**src/rtl/gs_div_if.sv**
```systemverilog
// Operand/result handshake bundle for the Goldschmidt divider sequencer.
// The abort line exists only when GS_DIV_ABORT_EN is defined.
interface gs_div_if #(
    parameter int WIDTH = 16
);
    logic             start;
    logic [WIDTH-1:0] dividend;
    logic [WIDTH-1:0] divisor;
`ifdef GS_DIV_ABORT_EN
    logic             abort;
`endif
    logic             busy;
    logic             done;
    logic             err;
    logic [WIDTH-1:0] quotient;

    modport master (
        output start,
        output dividend,
        output divisor,
`ifdef GS_DIV_ABORT_EN
        output abort,
`endif
        input  busy,
        input  done,
        input  err,
        input  quotient
    );

    modport slave (
        input  start,
        input  dividend,
        input  divisor,
`ifdef GS_DIV_ABORT_EN
        input  abort,
`endif
        output busy,
        output done,
        output err,
        output quotient
    );
endinterface

```
**src/rtl/gs_div_ctrl.sv**
```systemverilog
// Goldschmidt divider sequencer: seed lookup from an external ROM, then ITERS
// iterations on one shared multiplier. Optional abort input: GS_DIV_ABORT_EN.
module gs_div_ctrl #(
    parameter int WIDTH = 16,
    parameter int ITERS = 3
) (
    input  logic       clk,
    input  logic       rst,
    gs_div_if.slave    bus,
    output logic [2:0] rom_addr,
    input  logic [2:0] rom_data
);
    localparam int FRAC = WIDTH - 2;
    localparam int CW   = (ITERS < 1) ? 1 : $clog2(ITERS + 1);
    localparam logic [CW-1:0]    LAST_ITER = CW'(ITERS - 1);
    localparam logic [WIDTH-1:0] TWO_Q     = {1'b1, {(WIDTH-1){1'b0}}};

    typedef enum logic [2:0] {
        S_IDLE,
        S_LOOKUP,
        S_MUL_N,
        S_MUL_D,
        S_DONE
    } state_t;

    state_t           r_state;
    logic [WIDTH-1:0] r_n;
    logic [WIDTH-1:0] r_d;
    logic [WIDTH-1:0] r_f;
    logic [WIDTH-1:0] r_q;
    logic [CW-1:0]    r_cnt;
    logic             r_busy;
    logic             r_done;
    logic             r_err;

    logic [WIDTH-1:0]   w_mul_a;
    logic [2*WIDTH-1:0] w_prod;
    logic [WIDTH-1:0]   w_p;
    logic [WIDTH-1:0]   w_f_next;
    logic [WIDTH-1:0]   w_seed;
    logic               w_norm;
    logic               w_abort;

    // Single multiplier: n*f in MUL_N, d*f otherwise.
    assign w_mul_a  = (r_state == S_MUL_N) ? r_n : r_d;
    assign w_prod   = {{WIDTH{1'b0}}, w_mul_a} * {{WIDTH{1'b0}}, r_f};
    assign w_p      = w_prod[FRAC +: WIDTH];
    assign w_f_next = TWO_Q - w_p;

    // Seed factor 0.5 + rom_data/16 in Q2.FRAC.
    assign w_seed   = (WIDTH'(1) << (FRAC - 1)) | (WIDTH'(rom_data) << (FRAC - 4));
    assign w_norm   = (bus.divisor[WIDTH-1:WIDTH-2] == 2'b01);

`ifdef GS_DIV_ABORT_EN
    assign w_abort  = bus.abort &&
                      ((r_state == S_LOOKUP) || (r_state == S_MUL_N) || (r_state == S_MUL_D));
`else
    assign w_abort  = 1'b0;
`endif

    assign rom_addr     = r_d[FRAC-1:FRAC-3];
    assign bus.busy     = r_busy;
    assign bus.done     = r_done;
    assign bus.err      = r_err;
    assign bus.quotient = r_q;

    always_ff @(posedge clk) begin
        if (rst) begin
            r_state <= S_IDLE;
            r_n     <= '0;
            r_d     <= '0;
            r_f     <= '0;
            r_q     <= '0;
            r_cnt   <= '0;
            r_busy  <= 1'b0;
            r_done  <= 1'b0;
            r_err   <= 1'b0;
        end else if (w_abort) begin
            // Drop the operation in flight; quotient and err keep their values.
            r_state <= S_IDLE;
            r_busy  <= 1'b0;
            r_done  <= 1'b0;
        end else begin
            case (r_state)
                S_IDLE: begin
                    r_done <= 1'b0;
                    if (bus.start) begin
                        r_busy <= 1'b1;
                        if (w_norm) begin
                            r_n     <= bus.dividend;
                            r_d     <= bus.divisor;
                            r_cnt   <= '0;
                            r_err   <= 1'b0;
                            r_state <= S_LOOKUP;
                        end else begin
                            r_err   <= 1'b1;
                            r_q     <= {WIDTH{1'b1}};
                            r_done  <= 1'b1;
                            r_state <= S_DONE;
                        end
                    end
                end
                S_LOOKUP: begin
                    r_f     <= w_seed;
                    r_state <= S_MUL_N;
                end
                S_MUL_N: begin
                    r_n     <= w_p;
                    r_state <= S_MUL_D;
                end
                S_MUL_D: begin
                    r_d   <= w_p;
                    r_f   <= w_f_next;
                    r_cnt <= r_cnt + CW'(1);
                    if (r_cnt == LAST_ITER) begin
                        // r_n already holds this iteration's numerator.
                        r_q     <= r_n;
                        r_done  <= 1'b1;
                        r_state <= S_DONE;
                    end else begin
                        r_state <= S_MUL_N;
                    end
                end
                S_DONE: begin
                    r_done  <= 1'b0;
                    r_busy  <= 1'b0;
                    r_state <= S_IDLE;
                end
                default: begin
                    r_done  <= 1'b0;
                    r_busy  <= 1'b0;
                    r_state <= S_IDLE;
                end
            endcase
        end
    end
endmodule

```
**src/flat_wrapper.sv**
```systemverilog
// flat-port wrapper written by rule: the top's interface ports become plain ports
module gs_div_ctrl_flat 
#(
    parameter int WIDTH = 16,
    parameter int ITERS = 3
)
  (clk, rst, rom_addr, rom_data, bus_start, bus_dividend, bus_divisor, bus_busy, bus_done, bus_err, bus_quotient);
  gs_div_if #(.WIDTH(WIDTH)) bus_i ();
  input  logic clk;
  input  logic rst;
  output logic [2:0] rom_addr;
  input  logic [2:0] rom_data;
  input wire logic [$bits(bus_i.start)-1:0] bus_start;
  input wire logic [$bits(bus_i.dividend)-1:0] bus_dividend;
  input wire logic [$bits(bus_i.divisor)-1:0] bus_divisor;
  output wire logic [$bits(bus_i.busy)-1:0] bus_busy;
  output wire logic [$bits(bus_i.done)-1:0] bus_done;
  output wire logic [$bits(bus_i.err)-1:0] bus_err;
  output wire logic [$bits(bus_i.quotient)-1:0] bus_quotient;
  assign bus_i.start = bus_start;
  assign bus_i.dividend = bus_dividend;
  assign bus_i.divisor = bus_divisor;
  assign bus_busy = bus_i.busy;
  assign bus_done = bus_i.done;
  assign bus_err = bus_i.err;
  assign bus_quotient = bus_i.quotient;
  gs_div_ctrl #(.WIDTH(WIDTH), .ITERS(ITERS)) u_core (.clk(clk), .rst(rst), .bus(bus_i), .rom_addr(rom_addr), .rom_data(rom_data));
endmodule
```
**config.mk**
```make
export PLATFORM = ihp-sg13g2
export DESIGN_NAME = gs_div_ctrl_flat
export DESIGN_NICKNAME = d
export VERILOG_FILES = /design/src/rtl/gs_div_if.sv /design/src/rtl/gs_div_ctrl.sv /design/src/flat_wrapper.sv
export SDC_FILE = /design/constraint.sdc
export NUM_CORES = 1
export LEC_CHECK = 0
export ABC_CLOCK_PERIOD_IN_PS = 5910
export BUFFER_PORTS_ARGS = -buffer_cell sg13g2_buf_4
export CAP_MARGIN = 20
export CORE_MARGIN = 24
export CORE_UTILIZATION = 65
export DETAILED_ROUTE_END_ITERATION = 10
export PLACE_DENSITY = 0.82
export SYNTH_ARGS = -nofsm -noshare
export SYNTH_HDL_FRONTEND = slang
export SYNTH_SLANG_ARGS = --single-unit
export TNS_END_PERCENT = 5
```
**constraint.sdc**
```tcl
create_clock -name clk -period 5.91 [get_ports clk]
set_input_delay 0.8865 -clock clk [delete_from_list [all_inputs] [get_ports clk]]
set_output_delay 0.8865 -clock clk [all_outputs]
set_load 0.01 [all_outputs]
```
==> impl_metrics.toml, run 1 <==
[status]
status = "finished, violations left"
violations = "max-fanout violations"

[critical_path]
r2r-end = "u_core.r_f[14]"
path_buf_inv = 5
reg2reg_slack_ns = 0.22
reg2reg_from = "u_core.r_state[2]"
cp-end-kind = "flip-flop"
critPathArrivalTime_ns = 5.85
cpMostUsedCell = "buf_1"
critPathKind = "reg2reg"
r2r_cells = 30
critPathLaunch = "u_core.r_state[2]"
crit_slowest_cell = "a221oi_1"
slowest_delay_ns = 0.40
required_ns = 6.08
cp_max_fo = 8
crit_family = "simple AND/OR/NAND/NOR gates"
startpoint_type = "flip-flop"

[sta]
fin_worst_skew_ns = 0.003702
final_hold_viol_count = 0
max_freq_ghz = 0.1758
period_share_pct = 96.26
rsz0062_at_grt = "yes"
slew-limit-headroom_pct = 81.86
setup-violations-final = 0
drv_fanout = 1
worst_pin_slew_ns = 0.4549
layout_min_cycle_time_ns = 5.689
tns_ns = 0
slew_violations = 0

[die]
fp.dieH_um = 280.4
boundaryPins = 60
start_util_pct = 66.65
die-area_um2 = 78650
row_count = 60
num_tap_cells = 0
core_area_um2 = 52690
die_w_um = 280.4

[route]
ant_nets = 0
vias_per_cell = 7.480
wl_metal3_um = 39870
drt-initial-drc-count = 2419
drc = 0
wl_metal4_um = 13820
vias = 24219
first_pass_iters = 7
wl_um = 93970
wire_per_inst_um = 29.02
wl_metal2_um = 38210

[synth]
synth_cells = 3225
ys_warn_count = 1
yosysTopAreaCellShare_pct = 10.33
synth-seq-cells = 72
synth_top_area_cell = "xnor2_1"
synth_cell_types = 36
netlist_area_um2 = 35120
synth_area_per_cell_um2 = 10.89
synthTopCellsByArea = "xnor2_1, dfrbpq_1, a21oi_1, o21ai_1, nand2_1"
yosysSeqAreaShare_pct = 10.04

[place]
placed_cell_area_um2 = 34520
hpwl_um = 78360
place_congestion = 0.6197
port_buffers = 59

[pwr]
p_leak_nw = 1246
p_int_mw = 1.182
ir_worst_vdd_v = 0.003387
p_seq_share_pct = 46.2
swShare_pct = 23.74
pwr-share-clk_pct = 37.5
power.switching_mw = 0.3684
p_comb_share_pct = 16.3
p_per_area_nw_per_um2 = 43.81

[grt]
antenna_found_initial = 0
grt_pass1_wl_um = 142800
grt_pass1_vias = 21790
grt_max_degree = 17
grt.total_usage_pct = 15.23
globalRoute.totalOverflow = 0

[finish]
antennaDiodeCount = 0
syn_to_final_growth_pct = 0.8576
fin_nets = 3270
layout-drive-gt1-share_pct = 2.965
finalInstanceArea_um2 = 35420

[cts]
ctsHoldBuffers = 0
clk_latency_ns = 0.29
h-tree-depth = 4
clock_sinks = 72
cts_root_buffer = "buf_8"
cts_max_path_buffers = 2
cts_tree = "built"
numCtsBuffers = 17
clk_pin_slew_ns = 0.03

[min_path]
hold_path.class = "reg2reg"
hold_path_startpoint = "u_core.bus.quotient[3]"
whs_endpoint = "u_core.bus.quotient[3]"
whs_path_depth = 2

[flow_run]
max-cap-violations = 0
[layout make-up]
cell class	count	area, um^2
timing repair buffer	328	2836
multi-input combinational	2680	27410
fill	2824	17270
clock buffer	17	749.3
sequential	72	3527
inverter	61	333.9
tie	72	522.5
clock inverter	8	43.55
[layout by cell type, fill, tap and decap left out, drive strengths merged, types with 25 or more instances in the layout]
cell type / count
nand2: 354
buf: 345
a21oi: 342
o21ai: 304
xnor2: 250
nor2: 246
nand3: 138
and2: 121
a21o: 121
nand4: 118
xor2: 110
nor3: 92
a221oi: 89
a22oi: 87
dfrbpq: 72
tiehi: 72
inv: 69
or2: 56
or3: 49
nand2b: 36
and4: 36
and3: 32
nor2b: 29
mux2: 25
nor4: 25
[kinds of logic after synthesis]
kind of cell | count (synthesis) | synth area share (%)
AOI/OAI and AO/OA | 943 | 27.51
xor gates and xnor gates | 360 | 14.88
buffers and inverters | 472 | 11.95
DFF | 72 | 10.04
muxes | 25 | 1.292
other | 1 | 0.02067
and+or+nand+nor | 1352 | 34.31
[through the flow]
step	hold WS, ns	std cells	power (mW)	setup WS [ns]	utilization, %
finish	0.3148	3238	1.552	0.2212	67.22
global route	0.3287	3238	1.593	-0.04034	67.22
CTS	0.3125	3229	1.541	0.3499	67.03
detailed placement	0.3038	3204	0.9626	0.3888	65.52
global placement	0.2955	3204	0.9548	0.5641	65.52
floorplan	0.2864	3296	0.9087	1.402	-
[what timing repair did]
action,4_1_cts,5_1_grt
gates resized for setup,0,3
setup buffers,0,9
setup endpoints to repair,0,11
[cell usage after synthesis]
master,number
buf_1,287
nor4_2,2
a22oi_1,87
a21oi_1,337
a21o_1,121
or3_1,49
nand3_1,138
nand2b_1,36
dfrbpq_1,72
xor2_1,110
and4_1,36
buf_4,28
a221oi_1,89
nand3b_1,11
nand4_1,118
and2_1,121
inv_2,1
and3_1,32
or4_1,9
xnor2_1,250
nor3_1,91
or2_1,56
tiehi,1
a21oi_2,5
nor4_1,23
buf_16,5
buf_2,69
nor3_2,1
nor2_2,1
nor2b_1,29
o21ai_1,304
nand2_1,354
nor2_1,245
buf_8,22
inv_1,60
mux2_1,25
[flip-flops by register name (all words and copies together) (netlist names)]
register and count:
u_core.r_f 16, u_core.bus.done 1, u_core.bus.busy 1, u_core.r_n 16
u_core.r_d 16, u_core.bus.quotient 16, u_core.r_cnt 2, u_core.r_state 3
u_core.bus.err 1
[metal layers]
metal,global-route usage [%],part of all wire [%]
Metal5,0.8026,2.2
Metal4,2.828,15
Metal2,35.21,41
Metal3,23.48,42
[tightest hold or removal path, delay by kind of cell, from the launching register on]
kind / cells / cell delay (ns)
AND/OR/NAND/NOR: 2 / 0.10
flip-flops: 1 / 0.18
[worst max-delay path by stage]
stage | end | slack [ns] | cells past startpoint
after global placement | u_core.r_f[14] | 0.56 | 31
final | u_core.r_f[14] | 0.22 | 30
after global routing | u_core.r_f[14] | -0.04 | 32
after floorplan | u_core.r_f[15] | 1.40 | 35
after CTS | u_core.r_f[14] | 0.35 | 30
after detailed placement | u_core.r_f[14] | 0.39 | 30
[power by group through the flow]
stage	Combinational (mW)	Clock (mW)	Sequential, mW
global route	0.272	0.603	0.718
finish	0.253	0.581	0.717
floorplan	0.203	0	0.705
CTS	0.244	0.582	0.716
detailed placement	0.242	0	0.721
global placement	0.234	0	0.721
Note: power is estimated with default switching activity, not from simulation.
==> run 2, diff against run 1 <==
--- a/config.mk
+++ b/config.mk
@@ -5,13 +5,14 @@
 export SDC_FILE = /design/constraint.sdc
 export NUM_CORES = 1
 export LEC_CHECK = 0
+export ABC_AREA = 1
 export ABC_CLOCK_PERIOD_IN_PS = 5910
 export BUFFER_PORTS_ARGS = -buffer_cell sg13g2_buf_4
 export CAP_MARGIN = 20
 export CORE_MARGIN = 24
 export CORE_UTILIZATION = 65
 export DETAILED_ROUTE_END_ITERATION = 10
-export PLACE_DENSITY = 0.82
+export PLACE_DENSITY = 0.83
 export SYNTH_ARGS = -nofsm -noshare
 export SYNTH_HDL_FRONTEND = slang
 export SYNTH_SLANG_ARGS = --single-unit
==> run 2 against run 1 <==
Against the previous run: the run still ends with max-fanout violations unresolved; fmax is 13% higher; worst setup slack gained 0.66 ns; routed wire length is 41% lower; flip-flop and latch count did not move; global-route usage fell by 3.3 points.
==> impl_metrics.toml, run 2 <==
[synth]
yosysSeqAreaShare_pct = 13.92
netlist_area_um2 = 25340
synthTopCellsByArea = "nand2_1, dfrbpq_1, xor2_1, xnor2_1, a21oi_1"
synth_area_per_cell_um2 = 10.60
synth_cell_types = 36
synth_ff_type = "dfrbpq_1"
yosysTopAreaCellShare_pct = 14.58
ys_warn_count = 1
synth_top_area_cell = "nand2_1"
synth_cells = 2391
synth_common_cells = "nand2_1, inv_1, nor2_1"
post-synth-top-count-cell = "nand2_1"
synth-seq-cells = 72

[critical_path]
critPathLaunch = "u_core.r_state[1]"
cp_max_fo = 8
r2r_cells = 39
r2r-end = "u_core.r_f[15]"
crit_slowest_cell = "dfrbpq_1"
cpMostUsedCell = "xnor2_1"
required_ns = 6.08
startpoint_type = "flip-flop"
cp-end-kind = "flip-flop"
critPathKind = "reg2reg"
slowest_delay_ns = 0.28
reg2reg_slack_ns = 0.88
reg2reg_from = "u_core.r_state[1]"
critPathArrivalTime_ns = 5.20

[route]
drt-initial-drc-count = 1011
vias = 15080
vias_per_cell = 5.958
wl_metal2_um = 28350
wl_um = 55080
wl_metal4_um = 4547
wl_metal3_um = 22130
wire_per_inst_um = 21.76
first_pass_iters = 7
ant_nets = 0
top_layer_used = "Metal5"
drc = 0

[min_path]
whs_path_depth = 2
hold_path_startpoint = "u_core.r_d[1]"
whs_endpoint = "u_core.r_d[1]"
hold_path.class = "reg2reg"

[cts]
cts_tree = "built"
clk_pin_slew_ns = 0.03
numCtsBuffers = 17
h-tree-depth = 4
cts_root_buffer = "buf_8"
postCtsSetupRepairBufs = 0
clk_latency_ns = 0.30
clock_sinks = 72
cts_max_path_buffers = 2
ctsHoldBuffers = 0
cts_resized = 0

[sta]
period_share_pct = 85.14
slew_violations = 0
tns_ns = 0
rsz0062_at_grt = "no"
layout_min_cycle_time_ns = 5.032
setup-violations-final = 0
drv_fanout = 1
max_freq_ghz = 0.1987
slew-limit-headroom_pct = 81.65
fin_worst_skew_ns = 0.01014
final_hold_viol_count = 0
worst_pin_slew_ns = 0.4602

[die]
core_area_um2 = 38030
fp.dieH_um = 245.4
row_count = 51
boundaryPins = 60
die_w_um = 245.4
num_tap_cells = 0
start_util_pct = 66.62
die-area_um2 = 60240

[finish]
antennaDiodeCount = 0
layout-drive-gt1-share_pct = 10.47
fin_nets = 2563
fill_cells = 2030
final_cell_mix = "nand2_1, inv_1, nor2_1, a21oi_1, xor2_1"
final_common_cell = "nand2_1"
syn_to_final_growth_pct = 5.363

[place]
place_congestion = 0.5295
hpwl_um = 46950
port_buffers = 59

[pwr]
ir_worst_vdd_v = 0.004503
p_per_area_nw_per_um2 = 59.63
total_power_mw = 1.592
p_leak_nw = 831.9

[grt]
grt_pass1_vias = 14337
grt_max_degree = 17
grt.total_usage_pct = 11.90
antenna_found_initial = 0
globalRoute.totalOverflow = 0
grt_pass1_wl_um = 88550

[status]
violations = "max-fanout violations"
status = "finished, violations left"

[flow_run]
max-cap-violations = 0
[run 2: cell types whose count changed after synthesis, sizes merged, moves of 76 or more]
cell / before / now
a21oi: 342 / 212
nand4: 118 / 2
nand2: 354 / 605
buf: 411 / 101
a221oi: 89 / 3
o21ai: 304 / 58
and2: 121 / 45
a21o: 121 / 31
xor2: 110 / 186
a22oi: 87 / 6
inv: 61 / 270
xnor2: 250 / 156
[run 2: worst max path at each step]
stage                     slack [ns]             end  cells past startpoint
after floorplan                 1.96  u_core.r_f[15]                     40
after global placement          1.21  u_core.r_f[15]                     47
after detailed placement        0.98  u_core.r_f[15]                     39
after CTS                       0.94  u_core.r_f[15]                     39
after global routing            0.32  u_core.r_f[15]                     48
final                           0.88  u_core.r_f[15]                     39
[run 2: final cells by class]
class                           count  area, um^2  share of cell area [%]
Multi-Input combinational cell   1947       18760                   70.28
Sequential cell                    72        3527                   13.21
Inverter                          270        1611                   6.035
Timing Repair Buffer              145        1481                   5.546
Clock buffer                       17       749.3                   2.807
Tie cell                           72       522.5                   1.957
Clock inverter                      8       43.55                  0.1631
[run 2: where the power goes]
group / internal, mW / switching, mW
logic: 0.0980 / 0.194
clock network: 0.408 / 0.175
registers: 0.701 / 0.0142
[run 2: cells by family (layout without fill, tap and decap cells)]
group                     count (synthesis)  count (layout)  synth area share (%)
and+or+nand+nor                        1295            1295                 42.57
DFF                                      72              72                 13.92
buffers and inverters                   371             440                 12.00
AOI/OAI and AO/OA                       310             310                 11.89
other                                     1              72               0.02864
xor gates and xnor gates                342             342                 19.59
[run 2: metal layers]
metal	vias to the layer above	global-route usage (%)
Metal1	7691	-
Metal2	6669	30.90
Metal4	15	0.8083
Metal5	-	0
Metal3	705	17.40
[run 2: worst max-delay path: cells and delay by family, from the launching register on]
kind	cells	cell delay, ns
flops	1	0.28
compound gates	1	0.07
xor+xnor	13	2.10
buf+inv	5	0.57
simple gates	20	1.87
[run 2: through the flow]
stage	hold slack (ns)	setup slack, ns	cell area, um^2	utilization [%]	instances
after floorplan	0.2810	1.962	25850	-	2462
after detailed placement	0.2957	0.9780	25900	68.11	2506
final	0.3065	0.8782	26700	70.20	2531
after CTS	0.3043	0.9427	26700	70.20	2531
after global placement	0.2911	1.212	25900	68.11	2506
after global routing	0.3201	0.3217	26700	70.20	2531
==> run 3, diff against run 2 <==
--- a/config.mk
+++ b/config.mk
@@ -5,14 +5,12 @@
 export SDC_FILE = /design/constraint.sdc
 export NUM_CORES = 1
 export LEC_CHECK = 0
-export ABC_AREA = 1
 export ABC_CLOCK_PERIOD_IN_PS = 5910
 export BUFFER_PORTS_ARGS = -buffer_cell sg13g2_buf_4
 export CAP_MARGIN = 20
 export CORE_MARGIN = 24
-export CORE_UTILIZATION = 65
+export CORE_UTILIZATION = 30
 export DETAILED_ROUTE_END_ITERATION = 10
-export PLACE_DENSITY = 0.83
 export SYNTH_ARGS = -nofsm -noshare
 export SYNTH_HDL_FRONTEND = slang
 export SYNTH_SLANG_ARGS = --single-unit
==> run 3 against run 2 <==
Against the previous run: the run still ends with max-fanout violations unresolved; via count up 52%; utilization is 39 points lower; worst setup slack got worse by 0.56 ns; power is 1.1% lower; clock skew rose by 0.0028 ns; routed wire length increased by 76%; clock power rose by 2%; design area grew 33%; cell count is 29% higher; register-to-register slack lost 0.56 ns; critical endpoint unchanged; fmax is 10% lower; sequential power barely moved.
==> impl_metrics.toml, run 3 (synthesis results as in run 1) <==
[finish]
finalInstanceArea_um2 = 35600
antennaDiodeCount = 0
multi_input_area_um2 = 27410
fill_cells = 8057
final_cell_mix = "nand2_1, a21oi_1, o21ai_1, buf_1, xnor2_1"
layout-drive-gt1-share_pct = 3.104
register_area_um2 = 3527
syn_to_final_growth_pct = 1.364
utilization_pct = 30.96
final_common_cell = "nand2_1"
fin_nets = 3286
finalNonFillerCells = 3254

[sta]
rsz0062_at_grt = "yes"
setup-violations-final = 0
final_hold_viol_count = 0
worst_pin_slew_ns = 0.6270
tns_ns = 0
whs_ns = 0.3147
period_share_pct = 94.66
fin_worst_skew_ns = 0.01298
slew_violations = 0
slew-limit-headroom_pct = 74.99
layout_min_cycle_time_ns = 5.594
max_freq_ghz = 0.1788
drv_fanout = 1
fin_ws_ns = 0.3158

[critical_path]
startpoint_type = "flip-flop"
crit_slowest_cell = "o21ai_1"
cp_max_fo = 8
cp-end-kind = "flip-flop"
slowest_delay_ns = 0.50
critPathKind = "reg2reg"
required_ns = 6.01
critPathArrivalTime_ns = 5.70

[die]
row_count = 89
start_util_pct = 30.55
boundaryPins = 60
die-area_um2 = 152200
fp.dieH_um = 390.1
num_tap_cells = 0
core_area_um2 = 115000
die_w_um = 390.1

[grt]
antenna_found_initial = 0
grt_pass1_vias = 21354
globalRoute.totalOverflow = 0
grt_max_degree = 17
grt_pass1_wl_um = 143700
grt.total_usage_pct = 7.898

[route]
vias = 22996
wire_per_inst_um = 29.81
drt-initial-drc-count = 1814
first_pass_iters = 5
drc = 0
ant_nets = 0
wl_um = 97010
vias_per_cell = 7.067

[cts]
cts_tree = "built"
cts_max_path_buffers = 2
clock_sinks = 72
cts_root_buffer = "buf_16"
h-tree-depth = 4
clk_pin_slew_ns = 0.02
ctsHoldBuffers = 0
clk_latency_ns = 0.22
numCtsBuffers = 17

[place]
hpwl_um = 81730
port_buffers = 59
place_congestion = 0.5626
placed_cell_area_um2 = 34580
place_inst = 3211
place_ws_ns = 0.2752

[status]
violations = "max-fanout violations"
status = "finished, violations left"

[pwr]
p_leak_nw = 5046
total_power_mw = 1.574
ir_worst_vdd_v = 0.001983
p_per_area_nw_per_um2 = 44.22

[min_path]
hold_path.class = "reg2reg"

[flow_run]
max-cap-violations = 0
==> run 3: changes by cell type in the layout (fill, tap and decap cells not counted), sizes merged, moves of 86 or more <==
cell	change
a21oi	+130
nand4	+116
o21ai	+246
inv	-209
nand2	-251
a21o	+90
buf	+199
xnor2	+94
a221oi	+86
==> run 3: area by class of cell <==
type / instances / area share, %
Clock inverter: 8 / 0.1223
Multi-Input combinational cell: 2680 / 76.99
Tie cell: 72 / 1.468
Timing Repair Buffer: 344 / 8.405
Inverter: 61 / 0.9378
Clock buffer: 17 / 2.166
Sequential cell: 72 / 9.908
==> run 3: critical path, delay by kind of cell, from the launching register on <==
family	cells	cell delay, ns
buf+inv	3	0.41
flops	1	0.22
simple gates	13	2.29
compound gates	7	1.73
xor+xnor	5	0.79
==> run 3: final timing paths <==
path / endpoint / startpoint / cells after the start / slack (ns)
worst min-delay path: u_core.bus.quotient[6] / u_core.bus.quotient[6] / 2 / 0.31
worst max-delay path: u_core.r_f[15] / u_core.r_state[0] / 28 / 0.32
worst min register to register: u_core.bus.quotient[6] / u_core.bus.quotient[6] / 2 / 0.31
worst max register to register: u_core.r_f[15] / u_core.r_state[0] / 28 / 0.32
==> run 3: layer usage <==
layer   vias to the layer above  routed length, um  track usage, %
Metal5                        -                807          0.1506
Metal2                    10608              42560           17.76
Metal3                     1087              44700           13.35
Metal1                    11245                  -               -
Metal4                       56               8946          0.7847
==> run 3: report_power, final <==
part           internal (mW)  switching (mW)
Sequential             0.693          0.0230
Combinational         0.0845           0.176
Clock                  0.418           0.174
==> run 3: repair_timing <==
| item | 4_1_cts | 5_1_grt |
|---|---|---|
| endpoints found under the hold margin | 0 | 0 |
| endpoints found under the setup margin | 0 | 10 |
| setup buffers | 0 | 18 |
| gates resized for setup | 0 | 3 |
